## src/rtl/seq_divider_pkg.sv

```systemverilog
// ============================================================================
// Module   : alu_pkg
// Purpose  : Shared ALU types and constants: divider FSM states, MIPS
//            funct codes and the counter-width helper.
// Revision : 1.0
// ============================================================================
`default_nettype none

package alu_pkg;

    typedef enum logic [2:0] {
        IDLE = 3'd0,
        PREP = 3'd1,
        ITER = 3'd2,
        FIX  = 3'd3,
        DONE = 3'd4
    } state_t;

    localparam logic [5:0] FUNCT_DIV  = 6'h1A;
    localparam logic [5:0] FUNCT_DIVU = 6'h1B;

    function automatic int cnt_width(input int n);
        return (n <= 2) ? 1 : $clog2(n);
    endfunction

endpackage

`default_nettype wire

```

## src/rtl/seq_divider_if.sv

```systemverilog
// ============================================================================
// Module   : seq_divider_if
// Purpose  : Request/result bundle between pipeline control and the divider.
// Revision : 1.0
// ============================================================================
`default_nettype none

interface seq_divider_if #(
    parameter int N = 32
);
    logic         start;
    logic         is_signed;
    logic [N-1:0] dividend;
    logic [N-1:0] divisor;
    logic         busy;
    logic         done;
    logic [N-1:0] quotient;
    logic [N-1:0] remainder;
    logic         div_by_zero;

    modport master (
        output start, is_signed, dividend, divisor,
        input  busy, done, quotient, remainder, div_by_zero
    );

    modport slave (
        input  start, is_signed, dividend, divisor,
        output busy, done, quotient, remainder, div_by_zero
    );
endinterface

`default_nettype wire

```

## src/rtl/seq_divider_div_step.sv

```systemverilog
// ============================================================================
// Module   : div_step
// Purpose  : One restoring-division step: trial subtract, keep or restore.
// Revision : 1.0
// ============================================================================
`default_nettype none

module div_step #(
    parameter int N = 32
) (
    input  wire logic [N:0]   a_shift_i,
    input  wire logic [N-1:0] divisor_i,
    output logic      [N:0]   a_next_o,
    output logic              q_bit_o
);
    // Extra MSB acts as the borrow: the shifted partial remainder can exceed 2^N.
    logic [N+1:0] w_diff;

    assign w_diff   = {1'b0, a_shift_i} - {2'b00, divisor_i};
    assign q_bit_o  = ~w_diff[N+1];
    assign a_next_o = q_bit_o ? w_diff[N:0] : a_shift_i;
endmodule

`default_nettype wire

```

## src/rtl/seq_divider.sv

```systemverilog
// ============================================================================
// Module   : seq_divider
// Purpose  : Iterative restoring DIV/DIVU, one quotient bit per clock.
//            Optional macro DIV_EARLY_OUT_EN skips iteration when |a| < |b|.
// Revision : 1.0
// ============================================================================
`default_nettype none

module seq_divider
    import alu_pkg::*;
#(
    parameter int N = 32
) (
    input  wire logic      clk,
    input  wire logic      rst_n,
    seq_divider_if.slave   bus
);
    localparam int CW = cnt_width(N);

    state_t          state_q;
    logic [N-1:0]    dividend_q, divisor_q;
    logic            signed_q;
    logic [N:0]      a_q;
    logic [N-1:0]    q_q;
    logic [CW-1:0]   cnt_q;
    logic            q_neg_q, r_neg_q, dz_q;
    logic            busy_q, done_q, dvz_q;
    logic [N-1:0]    quot_q, rem_q;

    logic [N-1:0]    w_mag_dvd, w_mag_dvs;
    logic [N:0]      w_a_shift, w_a_next;
    logic            w_q_bit;

    // abs(MIN) wraps back to MIN, which is the correct unsigned magnitude.
    assign w_mag_dvd = (signed_q && dividend_q[N-1]) ? -dividend_q : dividend_q;
    assign w_mag_dvs = (signed_q && divisor_q[N-1])  ? -divisor_q  : divisor_q;
    assign w_a_shift = {a_q[N-1:0], q_q[N-1]};

    div_step #(.N(N)) u_div_step (
        .a_shift_i (w_a_shift),
        .divisor_i (w_mag_dvs),
        .a_next_o  (w_a_next),
        .q_bit_o   (w_q_bit)
    );

    always_ff @(posedge clk or negedge rst_n) begin
        if (!rst_n) begin
            state_q    <= IDLE;
            dividend_q <= '0;
            divisor_q  <= '0;
            signed_q   <= 1'b0;
            a_q        <= '0;
            q_q        <= '0;
            cnt_q      <= '0;
            q_neg_q    <= 1'b0;
            r_neg_q    <= 1'b0;
            dz_q       <= 1'b0;
            busy_q     <= 1'b0;
            done_q     <= 1'b0;
            dvz_q      <= 1'b0;
            quot_q     <= '0;
            rem_q      <= '0;
        end else begin
            case (state_q)
                IDLE: begin
                    if (bus.start) begin
                        dividend_q <= bus.dividend;
                        divisor_q  <= bus.divisor;
                        signed_q   <= bus.is_signed;
                        busy_q     <= 1'b1;
                        dvz_q      <= 1'b0;
                        state_q    <= PREP;
                    end
                end
                PREP: begin
                    q_neg_q <= signed_q & (dividend_q[N-1] ^ divisor_q[N-1]);
                    r_neg_q <= signed_q & dividend_q[N-1];
                    dz_q    <= 1'b0;
                    if (divisor_q == '0) begin
                        // MIPS leaves the result raw on divide-by-zero: no sign fix-up.
                        q_neg_q <= 1'b0;
                        r_neg_q <= 1'b0;
                        dz_q    <= 1'b1;
                        q_q     <= '1;
                        a_q     <= {1'b0, dividend_q};
                        state_q <= FIX;
                    end
`ifdef DIV_EARLY_OUT_EN
                    else if (w_mag_dvd < w_mag_dvs) begin
                        q_q     <= '0;
                        a_q     <= {1'b0, w_mag_dvd};
                        state_q <= FIX;
                    end
`endif
                    else begin
                        a_q     <= '0;
                        q_q     <= w_mag_dvd;
                        cnt_q   <= CW'(N - 1);
                        state_q <= ITER;
                    end
                end
                ITER: begin
                    a_q <= w_a_next;
                    q_q <= {q_q[N-2:0], w_q_bit};
                    if (cnt_q == '0) begin
                        state_q <= FIX;
                    end else begin
                        cnt_q <= cnt_q - CW'(1);
                    end
                end
                FIX: begin
                    quot_q  <= q_neg_q ? -q_q : q_q;
                    rem_q   <= r_neg_q ? -a_q[N-1:0] : a_q[N-1:0];
                    dvz_q   <= dz_q;
                    done_q  <= 1'b1;
                    busy_q  <= 1'b0;
                    state_q <= DONE;
                end
                DONE: begin
                    done_q  <= 1'b0;
                    state_q <= IDLE;
                end
                default: state_q <= IDLE;
            endcase
        end
    end

    assign bus.busy        = busy_q;
    assign bus.done        = done_q;
    assign bus.quotient    = quot_q;
    assign bus.remainder   = rem_q;
    assign bus.div_by_zero = dvz_q;
endmodule

`default_nettype wire

```

## src/flat_wrapper.sv

```systemverilog
// flat-port wrapper written by rule: the top's interface ports become plain ports
module seq_divider_flat import alu_pkg::*;
#(
    parameter int N = 32
)
  (clk, rst_n, bus_start, bus_is_signed, bus_dividend, bus_divisor, bus_busy, bus_done, bus_quotient, bus_remainder, bus_div_by_zero);
  seq_divider_if #(.N(N)) bus_i ();
  input  wire logic clk;
  input  wire logic rst_n;
  input wire logic [$bits(bus_i.start)-1:0] bus_start;
  input wire logic [$bits(bus_i.is_signed)-1:0] bus_is_signed;
  input wire logic [$bits(bus_i.dividend)-1:0] bus_dividend;
  input wire logic [$bits(bus_i.divisor)-1:0] bus_divisor;
  output wire logic [$bits(bus_i.busy)-1:0] bus_busy;
  output wire logic [$bits(bus_i.done)-1:0] bus_done;
  output wire logic [$bits(bus_i.quotient)-1:0] bus_quotient;
  output wire logic [$bits(bus_i.remainder)-1:0] bus_remainder;
  output wire logic [$bits(bus_i.div_by_zero)-1:0] bus_div_by_zero;
  assign bus_i.start = bus_start;
  assign bus_i.is_signed = bus_is_signed;
  assign bus_i.dividend = bus_dividend;
  assign bus_i.divisor = bus_divisor;
  assign bus_busy = bus_i.busy;
  assign bus_done = bus_i.done;
  assign bus_quotient = bus_i.quotient;
  assign bus_remainder = bus_i.remainder;
  assign bus_div_by_zero = bus_i.div_by_zero;
  seq_divider #(.N(N)) u_core (.clk(clk), .rst_n(rst_n), .bus(bus_i));
endmodule
```

## config.mk

```make
export PLATFORM = asap7
export DESIGN_NAME = seq_divider_flat
export DESIGN_NICKNAME = d
export VERILOG_FILES = /design/src/rtl/seq_divider_pkg.sv /design/src/rtl/seq_divider_if.sv /design/src/rtl/seq_divider_div_step.sv /design/src/rtl/seq_divider.sv /design/src/flat_wrapper.sv
export SDC_FILE = /design/constraint.sdc
export NUM_CORES = 1
export LEC_CHECK = 0
export BUFFER_PORTS_ARGS = -buffer_cell BUFx2_ASAP7_75t_R
export CORE_AREA = 1 1 22.1 22.3
export CORNER = BC
export CTS_CLUSTER_DIAMETER = 25
export CTS_CLUSTER_SIZE = 14
export DETAILED_ROUTE_END_ITERATION = 8
export DIE_AREA = 0 0 23.1 23.3
export GPL_ROUTABILITY_DRIVEN = 1
export GPL_TIMING_DRIVEN = 0
export HOLD_SLACK_MARGIN = 15.0
export PLACE_DENSITY = 0.81
export SLEW_MARGIN = 10
export SYNTH_ARGS = -nofsm -noshare
export SYNTH_HDL_FRONTEND = slang
export SYNTH_SLANG_ARGS = --single-unit
```

## constraint.sdc

```tcl
# times in ps, capacitances in fF
create_clock -name clk -period 700 [get_ports clk]
set_input_delay 70 -clock clk [delete_from_list [all_inputs] [get_ports clk]]
set_output_delay 70 -clock clk [all_outputs]
set_load 1 [all_outputs]
```

## asap7_excerpts/config.mk

```make
# Some lines of asap7/config.mk
# A value set with ?= is a default, which the design's own settings replace.
export DONT_USE_CELLS          = *x1p*_ASAP7* *xp*_ASAP7*
export DONT_USE_CELLS          += SDF* ICG*
export IO_PLACER_H             ?= M4
export IO_PLACER_V             ?= M5
export PLACE_DENSITY ?= 0.60
export MIN_ROUTING_LAYER       ?= M2
export MIN_CLK_ROUTING_LAYER   ?= M4
export MAX_ROUTING_LAYER       ?= M7
```

## asap7_excerpts/tech.lef

```lef
# Some lines of asap7/lef/asap7_tech_1x_201209.lef
LAYER M2
  TYPE ROUTING ;
  DIRECTION HORIZONTAL ;
  WIDTH 0.018 ;
  PITCH 0.045 0.036 ;
END M2
LAYER M3
  TYPE ROUTING ;
  DIRECTION VERTICAL ;
  PITCH 0.036 ;
  WIDTH 0.018 ;
END M3
LAYER M4
  TYPE ROUTING ;
  DIRECTION HORIZONTAL ;
  PITCH 0.048 ;
  WIDTH 0.024 ;
END M4
LAYER M5
  TYPE ROUTING ;
  DIRECTION VERTICAL ;
  PITCH 0.048 ;
  WIDTH 0.024 ;
END M5
LAYER M6
  TYPE ROUTING ;
  DIRECTION HORIZONTAL ;
  PITCH 0.064 ;
  WIDTH 0.032 ;
END M6
LAYER M7
  TYPE ROUTING ;
  DIRECTION VERTICAL ;
  PITCH 0.064 ;
  WIDTH 0.032 ;
  TYPE ROUTING ;
  DIRECTION VERTICAL ;
END M7
# Some lines of asap7/lef/asap7sc7p5t_28_R_1x_220121a.lef
SITE asap7sc7p5t
  CLASS CORE ;
  SIZE 0.054 BY 0.270 ;
END asap7sc7p5t
```

## asap7_excerpts/setRC.tcl

```tcl
# Some lines of asap7/setRC.tcl
# Resistance in kohm and capacitance in fF, per um of wire. Final timing uses extracted values instead.
set_layer_rc -layer M2 -resistance 4.62311E-02 -capacitance 1.84542E-01
set_layer_rc -layer M3 -resistance 3.63251E-02 -capacitance 1.53955E-01
set_layer_rc -layer M4 -resistance 2.03083E-02 -capacitance 1.89434E-01
set_layer_rc -layer M5 -resistance 1.93005E-02 -capacitance 1.71593E-01
set_layer_rc -layer M6 -resistance 1.18619E-02 -capacitance 1.76146E-01
set_layer_rc -layer M7 -resistance 1.25311E-02 -capacitance 1.47030E-01
set_wire_rc -signal -resistance 3.23151E-02 -capacitance 1.73323E-01
set_wire_rc -clock -resistance 5.13971E-02 -capacitance 1.44549E-01
```

## asap7_excerpts/cells.lib

```liberty
/* Excerpt of the cell library that the flow read, with its values unchanged. Cells: for some kinds
   of gate, the type with the most instances after synthesis (run 1). It also covers part of the
   worst setup path after synthesis (run 1). Delay tables are given for some arcs of that path, cut
   to the rows and columns near its slews and loads. Of an arc's conditions, only those that set its
   delay on the path are kept. Units and nominal conditions, the same in each file, are given once.
   Other cells, attributes and tables are omitted. */
/* asap7/lib/NLDM/asap7sc7p5t_AO_RVT_FF_nldm_211120.lib.gz */
library (asap7sc7p5t_AO_RVT_FF_nldm_211120) {
  delay_model : table_lookup;
  capacitive_load_unit (1,ff);
  leakage_power_unit : "1pW";
  time_unit : "1ps";
  voltage_unit : "1V";
  nom_temperature : 0;
  nom_voltage : 0.77;
  operating_conditions (PVT_0P77V_0C) {
    process : 1;
    temperature : 0;
    voltage : 0.77;
  }
  lu_table_template (delay_template_7x7_x1) {
    variable_1 : input_net_transition;
    variable_2 : total_output_net_capacitance;
  }
  cell (AO21x1_ASAP7_75t_R) {
    area : 0.08748;
    leakage_power () {
      value : 82.0151;
    }
    pin (Y) {
      direction : output;
      function : "(A1 * A2) + (B)";
      max_capacitance : 46.08;
    }
    pin (A1) {
      direction : input;
      capacitance : 0.620008;
    }
    pin (A2) {
      direction : input;
      capacitance : 0.634173;
    }
    pin (B) {
      direction : input;
      capacitance : 0.634463;
    }
  }
  cell (AO33x2_ASAP7_75t_R) {
    area : 0.1458;
    pin (Y) {
      direction : output;
      function : "(A1 * A2 * A3) + (B1 * B2 * B3)";
      max_capacitance : 92.16;
      timing () {
        related_pin : "B2";
        timing_sense : positive_unate;
        timing_type : combinational;
        when : "(A1 * A2 * !A3 * B1 * B3)";
        cell_fall (delay_template_7x7_x1) {
          index_1 ("10, 20");
          index_2 ("1.44, 2.88, 5.76");
          values ( \
            "29.753, 32.7496, 37.5286", \
            "32.5737, 35.5674, 40.3566" \
          );
        }
      }
    }
    pin (A1) {
      direction : input;
      capacitance : 0.545852;
    }
    pin (A2) {
      direction : input;
      capacitance : 0.48147;
    }
    pin (A3) {
      direction : input;
      capacitance : 0.514887;
    }
    pin (B1) {
      direction : input;
      capacitance : 0.579361;
    }
    pin (B2) {
      direction : input;
      capacitance : 0.521092;
    }
    pin (B3) {
      direction : input;
      capacitance : 0.542474;
    }
  }
}
/* asap7/lib/NLDM/asap7sc7p5t_INVBUF_RVT_FF_nldm_220122.lib.gz */
library (asap7sc7p5t_INVBUF_RVT_FF_nldm_211120) {
  lu_table_template (delay_template_7x7_x1) {
    variable_1 : input_net_transition;
    variable_2 : total_output_net_capacitance;
  }
  cell (BUFx2_ASAP7_75t_R) {
    area : 0.0729;
    leakage_power () {
      value : 86.9786;
    }
    pin (Y) {
      direction : output;
      function : "A";
      max_capacitance : 92.16;
      timing () {
        related_pin : "A";
        timing_sense : positive_unate;
        timing_type : combinational;
        cell_fall (delay_template_7x7_x1) {
          index_1 ("20, 40, 80");
          index_2 ("5.76, 11.52, 23.04");
          values ( \
            "24.1683, 31.066, 44.5322", \
            "29.1814, 36.1697, 49.6531", \
            "36.0939, 43.2757, 56.7233" \
          );
        }
      }
    }
    pin (A) {
      direction : input;
      capacitance : 0.577042;
    }
  }
  cell (INVx1_ASAP7_75t_R) {
    area : 0.04374;
    leakage_power () {
      value : 32.6162;
    }
    pin (Y) {
      direction : output;
      function : "!A";
      max_capacitance : 46.08;
    }
    pin (A) {
      direction : input;
      capacitance : 0.683716;
    }
  }
}
/* asap7/lib/NLDM/asap7sc7p5t_OA_RVT_FF_nldm_211120.lib.gz */
library (asap7sc7p5t_OA_RVT_FF_nldm_211120) {
  lu_table_template (delay_template_7x7_x1) {
    variable_1 : input_net_transition;
    variable_2 : total_output_net_capacitance;
  }
  cell (OA22x2_ASAP7_75t_R) {
    area : 0.1458;
    pin (Y) {
      direction : output;
      function : "(A1 * B1) + (A1 * B2) + (A2 * B1) + (A2 * B2)";
      max_capacitance : 92.16;
      timing () {
        related_pin : "B1";
        timing_sense : positive_unate;
        timing_type : combinational;
        when : "(A1 * !A2 * !B2)";
        cell_rise (delay_template_7x7_x1) {
          index_1 ("5, 10, 20");
          index_2 ("2.88, 5.76");
          values ( \
            "19.4098, 23.8008", \
            "20.4267, 24.8035", \
            "22.3707, 26.731" \
          );
        }
      }
    }
    pin (A1) {
      direction : input;
      capacitance : 0.610814;
    }
    pin (A2) {
      direction : input;
      capacitance : 0.649591;
    }
    pin (B1) {
      direction : input;
      capacitance : 0.563203;
    }
    pin (B2) {
      direction : input;
      capacitance : 0.618206;
    }
  }
}
/* asap7/lib/NLDM/asap7sc7p5t_SIMPLE_RVT_FF_nldm_211120.lib.gz */
library (asap7sc7p5t_SIMPLE_RVT_FF_nldm_250407) {
  lu_table_template (delay_template_7x7) {
    variable_1 : input_net_transition;
    variable_2 : total_output_net_capacitance;
  }
  cell (MAJx2_ASAP7_75t_R) {
    area : 0.13122;
    pin (Y) {
      direction : output;
      function : "(A * B) + (A * C) + (B * C)";
      max_capacitance : 92.16;
      timing () {
        related_pin : "B";
        timing_sense : positive_unate;
        timing_type : combinational;
        when : "(!A * C)";
        cell_rise (delay_template_7x7) {
          index_1 ("40, 80, 160");
          index_2 ("1.44, 2.88");
          values ( \
            "26.9284, 29.5589", \
            "32.6489, 35.3141", \
            "40.0747, 42.9551" \
          );
        }
      }
    }
    pin (A) {
      direction : input;
      capacitance : 0.660089;
    }
    pin (B) {
      direction : input;
      capacitance : 1.2507;
    }
    pin (C) {
      direction : input;
      capacitance : 1.07706;
    }
  }
  cell (OR3x1_ASAP7_75t_R) {
    area : 0.08748;
    pin (Y) {
      direction : output;
      function : "(A) + (B) + (C)";
      max_capacitance : 46.08;
      timing () {
        related_pin : "B";
        timing_sense : positive_unate;
        timing_type : combinational;
        cell_fall (delay_template_7x7) {
          index_1 ("20, 40, 80");
          index_2 ("0.72, 1.44, 2.88");
          values ( \
            "22.4748, 25.0305, 29.2927", \
            "25.9875, 28.6273, 33.0291", \
            "31.447, 34.216, 38.7115" \
          );
        }
      }
    }
    pin (A) {
      direction : input;
      capacitance : 0.653695;
    }
    pin (B) {
      direction : input;
      capacitance : 0.613187;
    }
    pin (C) {
      direction : input;
      capacitance : 0.646268;
    }
  }
  cell (XNOR2x2_ASAP7_75t_R) {
    area : 0.16038;
    cell_leakage_power : 154.365;
    leakage_power () {
      value : 154.365;
    }
    pin (Y) {
      direction : output;
      function : "(A * B) + (!A * !B)";
      max_capacitance : 92.16;
    }
    pin (A) {
      direction : input;
      capacitance : 1.08224;
    }
    pin (B) {
      direction : input;
      capacitance : 1.01434;
    }
  }
  cell (XOR2x2_ASAP7_75t_R) {
    area : 0.16038;
    pin (Y) {
      direction : output;
      function : "(A * !B) + (!A * B)";
      max_capacitance : 92.16;
      timing () {
        related_pin : "B";
        timing_sense : positive_unate;
        timing_type : combinational;
        when : "!A";
        cell_fall (delay_template_7x7) {
          index_1 ("10, 20");
          index_2 ("1.44, 2.88");
          values ( \
            "19.9638, 22.5394", \
            "22.293, 24.8665" \
          );
        }
      }
    }
    pin (A) {
      direction : input;
      capacitance : 0.995826;
    }
    pin (B) {
      direction : input;
      capacitance : 1.08174;
    }
  }
}
/* asap7/lib/NLDM/asap7sc7p5t_SEQ_RVT_FF_nldm_220123.lib */
library (asap7sc7p5t_SEQ_RVT_FF_nldm_220123) {
  lu_table_template (delay_template_7x7) {
    variable_1 : input_net_transition;
    variable_2 : total_output_net_capacitance;
  }
  cell (DFFASRHQNx1_ASAP7_75t_R) {
    area : 0.37908;
    leakage_power () {
      value : 190.671;
    }
    pin (QN) {
      direction : output;
      function : "IQN";
      max_capacitance : 46.08;
      timing () {
        related_pin : "CLK";
        timing_sense : non_unate;
        timing_type : rising_edge;
        cell_fall (delay_template_7x7) {
          index_1 ("5, 10");
          index_2 ("2.88, 5.76");
          values ( \
            "46.7566, 56.3899", \
            "48.2945, 57.9249" \
          );
        }
      }
    }
    pin (CLK) {
      direction : input;
      capacitance : 0.503152;
    }
    pin (D) {
      direction : input;
      capacitance : 0.623429;
    }
    pin (RESETN) {
      direction : input;
      capacitance : 0.802909;
    }
    pin (SETN) {
      direction : input;
      capacitance : 1.16446;
    }
    ff (IQN,IQNN) {
      clear : "!SETN";
      clocked_on : "CLK";
      next_state : "!D";
      preset : "!RESETN";
    }
  }
}
```

**The excerpt's cells in the synthesized netlist (run 1)**

Cells by type:

| cell type | number | total area (um2) |
|---|---|---|
| AO21x1 | 237 | 20.733 |
| DFFASRHQNx1 | 207 | 78.470 |
| INVx1 | 138 | 6.036 |
| BUFx2 | 129 | 9.404 |
| XNOR2x2 | 120 | 19.246 |
| OR3x1 | 83 | 7.261 |
| XOR2x2 | 41 | 6.576 |
| MAJx2 | 19 | 2.493 |
| OA22x2 | 10 | 1.458 |
| AO33x2 | 3 | 0.437 |
| other types (38) | 830 | 90.134 |
| total | 1,817 | 242.247 |

**Slew, load and delay along the worst setup path after synthesis (run 1)**

No wires, ideal clock.

- Path type: register -> register
- Clock arrival at the launching flip-flop: 0.0 ps

Arcs:

| cell type | arc | edges | slew at the input (ps) | fanout | output load (fF) | cell delay (ps) |
|---|---|---|---|---|---|---|
| DFFASRHQNx1 | CLK to QN | rise to fall | 0.0 | 5 | 3.49 | 47.3 |
| BUFx2 | A to Y | fall to fall | 29.8 | 10 | 7.04 | 28.2 |
| BUFx2 | A to Y | fall to fall | 20.8 | 10 | 7.78 | 26.8 |
| OR3x1 | B to Y | fall to fall | 22.3 | 1 | 0.92 | 23.6 |
| XNOR2x2 | B to Y | fall to fall | 9.7 | 1 | 2.24 | 21.0 |
| FAx1 | B to CON | fall to rise | 10.6 | 2 | 1.92 | 22.9 |
| INVx1 | A to Y | rise to fall | 38.1 | 1 | 1.65 | 13.6 |
| FAx1 | CI to CON | fall to rise | 16.7 | 2 | 2.16 | 24.7 |
| MAJx2 | B to Y | rise to rise | 40.5 | 1 | 1.07 | 26.3 |
| MAJx2 | C to Y | rise to rise | 8.6 | 2 | 1.64 | 18.3 |
| OA22x2 | B1 to Y | rise to rise | 9.8 | 4 | 3.81 | 21.8 |
| OAI21x1 | A2 to Y | rise to fall | 15.4 | 2 | 1.59 | 9.8 |
| AO33x2 | B2 to Y | fall to fall | 14.7 | 3 | 2.65 | 33.6 |
| OR3x2 | C to Y | fall to fall | 14.3 | 2 | 2.41 | 28.0 |
| BUFx6f | A to Y | fall to fall | 12.7 | 10 | 6.53 | 16.2 |
| OA211x2 | C to Y | fall to fall | 9.1 | 1 | 1.08 | 27.6 |
| XOR2x2 | B to Y | fall to fall | 10.3 | 1 | 0.65 | 18.6 |
| OA21x2 | A2 to Y | fall to fall | 6.7 | 1 | 1.24 | 17.0 |
| AOI21x1 | B to Y | fall to rise | 8.0 | 1 | 0.62 | 8.2 |

- Arrival time: 433.5 ps
- Required time: 684.8 ps
- Slack: 251.3 ps

==> impl_table.tex, run 1 <==
\begin{tabular}{lr}
\hline
Metric & Value \\
\hline
\multicolumn{2}{l}{\textbf{STA}} \\
\quad Pin slew with the least headroom to its limit & roughly 180 ps \\
\quad Minimum clock period & 504.2 ps \\
\quad Final total negative setup slack & 0 ps \\
\quad Max frequency & 1983 MHz \\
\quad Final setup violating endpoints & 0 \\
\quad Setup repair after global routing missed its margin & no \\
\quad Final count of hold timing violations & 0 \\
\quad Period Utilization, post-route & 72.03\% \\
\quad Relative slew slack & between 40\% and 50\% \\
\quad Worst clock skew & 6.346 ps \\
\quad Fin. max-slew vios & 0 \\
\multicolumn{2}{l}{\textbf{Critical path}} \\
\quad Maximum fanout along the worst path & 10 \\
\quad Sort of element at the end of the critical path & register \\
\quad Required time at the worst-slack endpoint & 759 ps \\
\quad Count of buffering cells on the critical path with inverters included & 4 \\
\quad Flop2flop setup slack & approximately 200 ps \\
\quad Standard cell with the maximum stage delay on the critical path & DFFASRHQNx1\_ASAP7\_75t\_R \\
\quad Kind of cell with the highest combined delay on the critical path & compound AO/OA/AOI/OAI gates \\
\quad CP startpoint kind & register \\
\quad Crit path DAT & approximately 560 ps \\
\quad Kind of critical path & register to register \\
\quad Ordered cell list for the critical path & BUFx2 -> BUFx2 -> OR3x1 -> XNOR2x2 -> FAx1 -> INVx1 -> FAx1 -> MAJx2 -> MAJx2 -> OA22x2 -> OAI21x1 -> AO33x2 -> OR3x2 -> BUFx6f -> OA211x2 -> XOR2x2 -> OA21x2 -> AOI21x1 \\
\quad CP max stage delay & approximately 57 ps \\
\multicolumn{2}{l}{\textbf{Clock tree}} \\
\quad CTS resizes & 0 \\
\quad Clock buffer depth & 3 \\
\quad Total clock sinks & 207 \\
\quad CTS Root Cell & BUFx4\_ASAP7\_75t\_R \\
\quad H-tree Lvls & 1 \\
\quad CTS clk-pin slew, worst paths & 19 ps \\
\quad CTS tree & built \\
\quad Total CTS buffers & 18 \\
\quad Clock latency on the worst-skew pair & 76 ps \\
\multicolumn{2}{l}{\textbf{Global route}} \\
\quad GRT overflow & 0 \\
\quad Wire length of the first global-routing pass & slightly above 9000 um \\
\quad Total global routing track utilization & 13.70\% \\
\quad Largest net degree at the start of global routing & 83 \\
\quad Via count of the first global-routing pass & 17,010 \\
\multicolumn{2}{l}{\textbf{Synthesis}} \\
\quad Synth cell types & 48 \\
\quad Mapped Cells & 1,817 \\
\quad Synth top area cells & DFFASRHQNx1\_ASAP7\_75t\_R, AO21x1\_ASAP7\_75t\_R, XNOR2x2\_ASAP7\_75t\_R, OAI21x1\_ASAP7\_75t\_R, OA21x2\_ASAP7\_75t\_R \\
\quad Sequential fraction of the synthesis area & between 30\% and 40\% \\
\quad Fraction of registers with async set/reset & 100.0\% \\
\quad Yosys warning count & 1 \\
\quad Most common flop cell mapped by yosys & DFFASRHQNx1\_ASAP7\_75t\_R \\
\quad Share of the synthesized area in the top cell type & roughly a third \\
\quad Mean instance size in the synthesized netlist & 0.1333 um\^{}2 \\
\quad Number of register bits inferred by synthesis & 207 \\
\quad Post-synthesis instance area & about 240 um\^{}2 \\
\quad Cell accounting for the most synthesized area & DFFASRHQNx1\_ASAP7\_75t\_R \\
\multicolumn{2}{l}{\textbf{Final layout}} \\
\quad Area added between synthesis and finish & 13.68\% \\
\quad Layout cell share with drive strength beyond 1 & 38.43\% \\
\quad Post-layout nets & 2,326 \\
\quad Fill cell total of the finished layout & 2,326 \\
\quad Antenna diode count & 0 \\
\quad Commonest non-fill, non-tap cell in the layout & BUFx2\_ASAP7\_75t\_R \\
\quad Most used cells in the layout excluding fill and tap cells & BUFx2\_ASAP7\_75t\_R, AO21x1\_ASAP7\_75t\_R, DFFASRHQNx1\_ASAP7\_75t\_R, TIEHIx1\_ASAP7\_75t\_R, INVx1\_ASAP7\_75t\_R \\
\multicolumn{2}{l}{\textbf{Routing}} \\
\quad Initial DRT Pass Iterations & 4 \\
\quad DRT antenna net count & 0 \\
\quad DRC violations left & 0 \\
\quad Final wirelength & 6251 um \\
\quad Iteration-0 DRC count of the detailed router & 519 \\
\quad Per-cell via count in the routed design & 7.985 \\
\quad Via Count & 19,260 \\
\quad Drt wl/cell & 2.592 um \\
\multicolumn{2}{l}{\textbf{Floorplan}} \\
\quad Number of placement rows & 78 \\
\quad Count of boundary I/O pins & 135 \\
\quad Die boundary height & 23.30 um \\
\quad Core outline area & approximately 440 um\^{}2 \\
\quad Starting Density & 54.62\% \\
\quad DIE WIDTH & between 20 and 25 um \\
\quad Area of the die & between 500 and 600 um\^{}2 \\
\multicolumn{2}{l}{\textbf{Worst hold path}} \\
\quad Worst hold-check path type & input pin to register \\
\multicolumn{2}{l}{\textbf{Flow run}} \\
\quad Max-cap violations & 0 \\
\multicolumn{2}{l}{\textbf{Placement}} \\
\quad Weighted congestion reported at the end of routability-driven placement & 0.6415 \\
\quad DPL Wire Length & 4928 um \\
\quad Number of buffers added on ports & roughly 130 \\
\multicolumn{2}{l}{\textbf{Status}} \\
\quad Status & complete, no violations \\
\hline
\end{tabular}
## path summary, 6_finish.rpt
kind	cells after the start	end	from
worst min register to register	1	u_core.bus.div_by_zero	u_core.dz_q
max in group asynchronous	5	u_core.divisor_q[27]	rst_n
worst max-delay path	18	u_core.a_q[25]	u_core.signed_q
worst max register to register	18	u_core.a_q[25]	u_core.signed_q
min in group asynchronous	3	u_core.dividend_q[6]	rst_n
worst min-delay path	3	u_core.divisor_q[13]	bus_divisor[13]
## registers in the layout, indices dropped and copies added (netlist names), 3 cells and up
register / flops
u_core.a_q: 32
u_core.bus.quotient: 32
u_core.bus.remainder: 32
u_core.cnt_q: 5
u_core.dividend_q: 32
u_core.divisor_q: 32
u_core.q_q: 32
u_core.state_q: 3
## metrics by stage
step	util [%]	worst slack [ps]	hold slack (ps)	cell area, um^2	cells
after CTS	61.94	198.2	16.26	274.7	2403
after detailed placement	60.03	203.1	42.46	266.3	2315
after global placement	59.88	208.7	40.96	265.6	2313
after floorplan	-	251.3	38.54	251.3	2023
final	62.09	195.8	18.10	275.4	2412
after global routing	62.09	184.1	15.02	275.4	2412
## worst min-delay path, stage by stage
cell and delay (ps):
BUFx2_ASAP7_75t_R 10, BUFx2_ASAP7_75t_R 13, AO21x1_ASAP7_75t_R 14
## synth_stat cells, drive strengths merged (11+ instances only)
cell       count
NOR2          98
DFFASRHQN    207
BUF          160
AO21         238
OAI21         87
INV          138
AND5          26
OR4           14
AND2          77
OA21          97
OR2           44
MAJ           19
AOI22         14
AO221         26
XOR2          41
AOI21         24
NAND3         11
AOI211        15
OR3           84
AND4          50
XNOR2        121
NAND2         54
OA211         31
AND3          87
## final cells by class
cell class	count	area [um^2]	share of cell area, %
buffer	160	12.87	4.675
clock buffer	19	3.164	1.149
clock inverter	1	0.3499	0.1271
inverter	138	6.036	2.192
multi-input combinational	1311	144.8	52.59
sequential	207	78.47	28.49
tap	156	4.549	1.652
tie	207	9.054	3.288
timing repair buffer	213	16.07	5.834
## kinds of logic (layout without fill, tap and decap cells)
group / Yosys count / in the layout / synth area share, %
simple gates: 552 / 552 / 21.59
buf+inv: 298 / 531 / 7.806
flops: 207 / 207 / 32.39
fa+ha+maj: 21 / 21 / 1.198
other cells: 1 / 207 / 0.01806
xor+xnor: 162 / 162 / 10.73
compound gates: 576 / 576 / 26.26
## routing by layer
metal	track usage (%)	vias to the layer above	wire, um
M6	0	0	5
M7	0	-	0
M1	-	6980	-
M2	32.34	10430	2068
M3	28.96	1688	3127
M4	3.122	164	909
M5	2.113	2	141
## timing repair
action / CTS / global route
endpoints found under the hold margin: 97 / 9
hold buffers: 68 / 9
setup buffers: 0 / 0
Power of run 1 is not shown: default switching activity piles up to over one toggle a cycle in this logic, so the estimate is an artifact.
==> run 2, diff against run 1 <==
Clock period 700 ps to 530 ps, I/O delays scaled along.
==> run 2 against run 1 <==
Effect of this change: global-route usage up 0.42 points; count of clock-buffer cells in the layout stayed put; die area is the same; fmax is 0.14% lower; critical path depth did not move; hold slack got worse by 0.44 ps; first-iteration DRC count is 4.8% higher; clock skew shrank 0.44 ps; sequential share of layout area decreased by 0.89 points; critical endpoint unchanged.
==> impl_table.tex, run 2 (synthesized netlist as in run 1, its figures left out) <==
\begin{tabular}{lr}
\hline
Metric & Value \\
\hline
\multicolumn{2}{l}{\textbf{Clock tree}} \\
\quad Setup bufs post-CTS & 0 (unchanged) \\
\quad Total clock sinks & 207 (unchanged) \\
\quad Total CTS buffers & 18 (unchanged) \\
\quad CTS resizes & 0 (unchanged) \\
\quad H-tree Lvls & 1 (unchanged) \\
\quad Hold buffer count at cts & 199 (was 68) \\
\quad CTS Root Cell & BUFx4\_ASAP7\_75t\_R (unchanged) \\
\quad CTS tree & built (unchanged) \\
\quad Clock buffer depth & 3 (unchanged) \\
\quad Clock latency on the worst-skew pair & 77 ps (was 76 ps) \\
\quad CTS clk-pin slew, worst paths & 14 ps (was 19 ps) \\
\multicolumn{2}{l}{\textbf{Routing}} \\
\quad DRT antenna net count & 0 (unchanged) \\
\quad Drt wl/cell & 2.524 um (was 2.592 um) \\
\quad Per-cell via count in the routed design & 7.845 (was 7.985) \\
\quad Initial DRT Pass Iterations & 4 (unchanged) \\
\quad Iteration-0 DRC count of the detailed router & 544 (was 519) \\
\quad Final wirelength & 6395 um (was 6251 um) \\
\quad DRC violations left & 0 (unchanged) \\
\quad Via Count & 19,880 (was 19,260) \\
\multicolumn{2}{l}{\textbf{Floorplan}} \\
\quad Core outline area & 443.5 um\^{}2 (unchanged) \\
\quad Count of boundary I/O pins & 135 (unchanged) \\
\quad Area of the die & 538.2 um\^{}2 (unchanged) \\
\quad DIE WIDTH & 23.10 um (unchanged) \\
\quad Die boundary height & 23.30 um (unchanged) \\
\quad Number of placement rows & 78 (unchanged) \\
\quad Starting Density & 54.62\% (unchanged) \\
\multicolumn{2}{l}{\textbf{STA}} \\
\quad Relative slew slack & 33.17\% (was 44.59\%) \\
\quad Minimum clock period & 505.0 ps (was 504.2 ps) \\
\quad Final setup violating endpoints & 0 (unchanged) \\
\quad Final count of hold timing violations & 0 (unchanged) \\
\quad Fin. max-slew vios & 0 (unchanged) \\
\quad Worst clock skew & 5.909 ps (was 6.346 ps) \\
\quad Max frequency & 1980 MHz (was 1983 MHz) \\
\quad Final total negative setup slack & 0 ps (unchanged) \\
\quad Period Utilization, post-route & 95.27\% (was 72.03\%) \\
\quad Pin slew with the least headroom to its limit & 213.9 ps (was 177.3 ps) \\
\quad Setup repair after global routing missed its margin & no (unchanged) \\
\multicolumn{2}{l}{\textbf{Status}} \\
\quad Status & complete, no violations (unchanged) \\
\multicolumn{2}{l}{\textbf{Critical path}} \\
\quad Maximum fanout along the worst path & 10 (unchanged) \\
\quad Crit path DAT & 564 ps (was 563 ps) \\
\quad Kind of critical path & register to register (unchanged) \\
\quad Sort of element at the end of the critical path & register (unchanged) \\
\quad Depth of the worst register-to-register path & 18 (unchanged) \\
\quad CP startpoint kind & register (unchanged) \\
\quad Required time at the worst-slack endpoint & 589 ps (was 759 ps) \\
\quad RR Startpoint & u\_core.signed\_q (unchanged) \\
\quad First element of the critical path & u\_core.signed\_q (unchanged) \\
\multicolumn{2}{l}{\textbf{Placement}} \\
\quad Number of buffers added on ports & 134 (unchanged) \\
\quad Weighted congestion reported at the end of routability-driven placement & 0.6415 (unchanged) \\
\quad DPL Wire Length & 4928 um (unchanged) \\
\multicolumn{2}{l}{\textbf{Final layout}} \\
\quad Commonest non-fill, non-tap cell in the layout & BUFx2\_ASAP7\_75t\_R (unchanged) \\
\quad Antenna diode count & 0 (unchanged) \\
\quad Most used cells in the layout excluding fill and tap cells & BUFx2\_ASAP7\_75t\_R, AO21x1\_ASAP7\_75t\_R, DFFASRHQNx1\_ASAP7\_75t\_R, TIEHIx1\_ASAP7\_75t\_R, INVx1\_ASAP7\_75t\_R (unchanged) \\
\quad Layout cell share with drive strength beyond 1 & 41.59\% (was 38.43\%) \\
\quad Post-layout nets & 2,448 (was 2,326) \\
\quad Area added between synthesis and finish & 17.35\% (was 13.68\%) \\
\multicolumn{2}{l}{\textbf{Global route}} \\
\quad GRT overflow & 0 (unchanged) \\
\quad Via count of the first global-routing pass & 17,780 (was 17,010) \\
\quad Largest net degree at the start of global routing & 83 (unchanged) \\
\quad Wire length of the first global-routing pass & 9652 um (was 9331 um) \\
\quad Total global routing track utilization & 14.12\% (was 13.70\%) \\
\multicolumn{2}{l}{\textbf{Worst hold path}} \\
\quad Worst hold-check path type & input pin to register (unchanged) \\
\quad Hold path depth & 4 (was 3) \\
\quad Min-Delay Startpoint & bus\_start (was bus\_divisor[13]) \\
\multicolumn{2}{l}{\textbf{Flow run}} \\
\quad Max-cap violations & 0 (unchanged) \\
\hline
\end{tabular}
==> run 2: changes by cell type in the layout (fill, tap and decap cells not counted) <==
| cell | previous run | this run |
|---|---|---|
| BUFx2_ASAP7_75t_R | 339 | 461 |
==> run 2: layout make-up <==
class                   instances  area, um^2
multi-input cells            1311       144.8
repair buffers                335       24.96
clock buffers                  19       3.164
plain buffers                 160       12.87
tie cells                     207       9.054
inverters                     138       6.036
fillers                      2298       159.2
clock inverters                 1      0.3499
flip-flops and latches        207       78.47
well taps                     156       4.549
==> run 2: routing by layer <==
metal | routed length, um | vias to the layer above | GRT usage [%]
M5 | 147 | 2 | 2.166
M7 | 0 | - | 0
M2 | 2084 | 10780 | 32.34
M4 | 939 | 152 | 3.678
M3 | 3221 | 1720 | 30.29
M6 | 1 | 0 | 0
M1 | - | 7224 | -
==> run 2: critical path, cell delays in order, from the launching register on <==
cell                     delay [ps]
DFFASRHQNx1_ASAP7_75t_R          58
BUFx2_ASAP7_75t_R                35
BUFx2_ASAP7_75t_R                36
OR3x1_ASAP7_75t_R                27
XNOR2x2_ASAP7_75t_R              21
FAx1_ASAP7_75t_R                 25
INVx1_ASAP7_75t_R                14
FAx1_ASAP7_75t_R                 26
MAJx2_ASAP7_75t_R                27
MAJx2_ASAP7_75t_R                19
OA22x2_ASAP7_75t_R               23
OAI21x1_ASAP7_75t_R              12
AO33x2_ASAP7_75t_R               36
OR3x2_ASAP7_75t_R                29
BUFx6f_ASAP7_75t_R               16
OA211x2_ASAP7_75t_R              30
XOR2x2_ASAP7_75t_R               19
OA21x2_ASAP7_75t_R               17
AOI21x1_ASAP7_75t_R               9
==> run 2: final timing paths <==
kind,to,slack (ps)
min in group asynchronous,u_core.dividend_q[12],23
max reg2reg,u_core.a_q[25],25
max in group asynchronous,u_core.divisor_q[27],397
max,u_core.a_q[25],25
min,u_core.state_q[0],18
min reg2reg,u_core.bus.div_by_zero,42
==> run 2: metrics by stage <==
stage	setup slack (ps)	std cells	instance area [um^2]	utilization [%]	hold WS (ps)
5_1_grt	14.07	2534	284.3	64.10	15.98
3_3_place_gp	38.73	2313	265.6	59.88	40.96
6_report	25.05	2534	284.3	64.10	17.66
3_5_place_dp	33.06	2315	266.3	60.03	42.46
2_1_floorplan	81.34	2023	251.3	-	36.10
4_1_cts	28.19	2534	284.3	64.10	16.53
Power of run 2 is left out for the same reason.
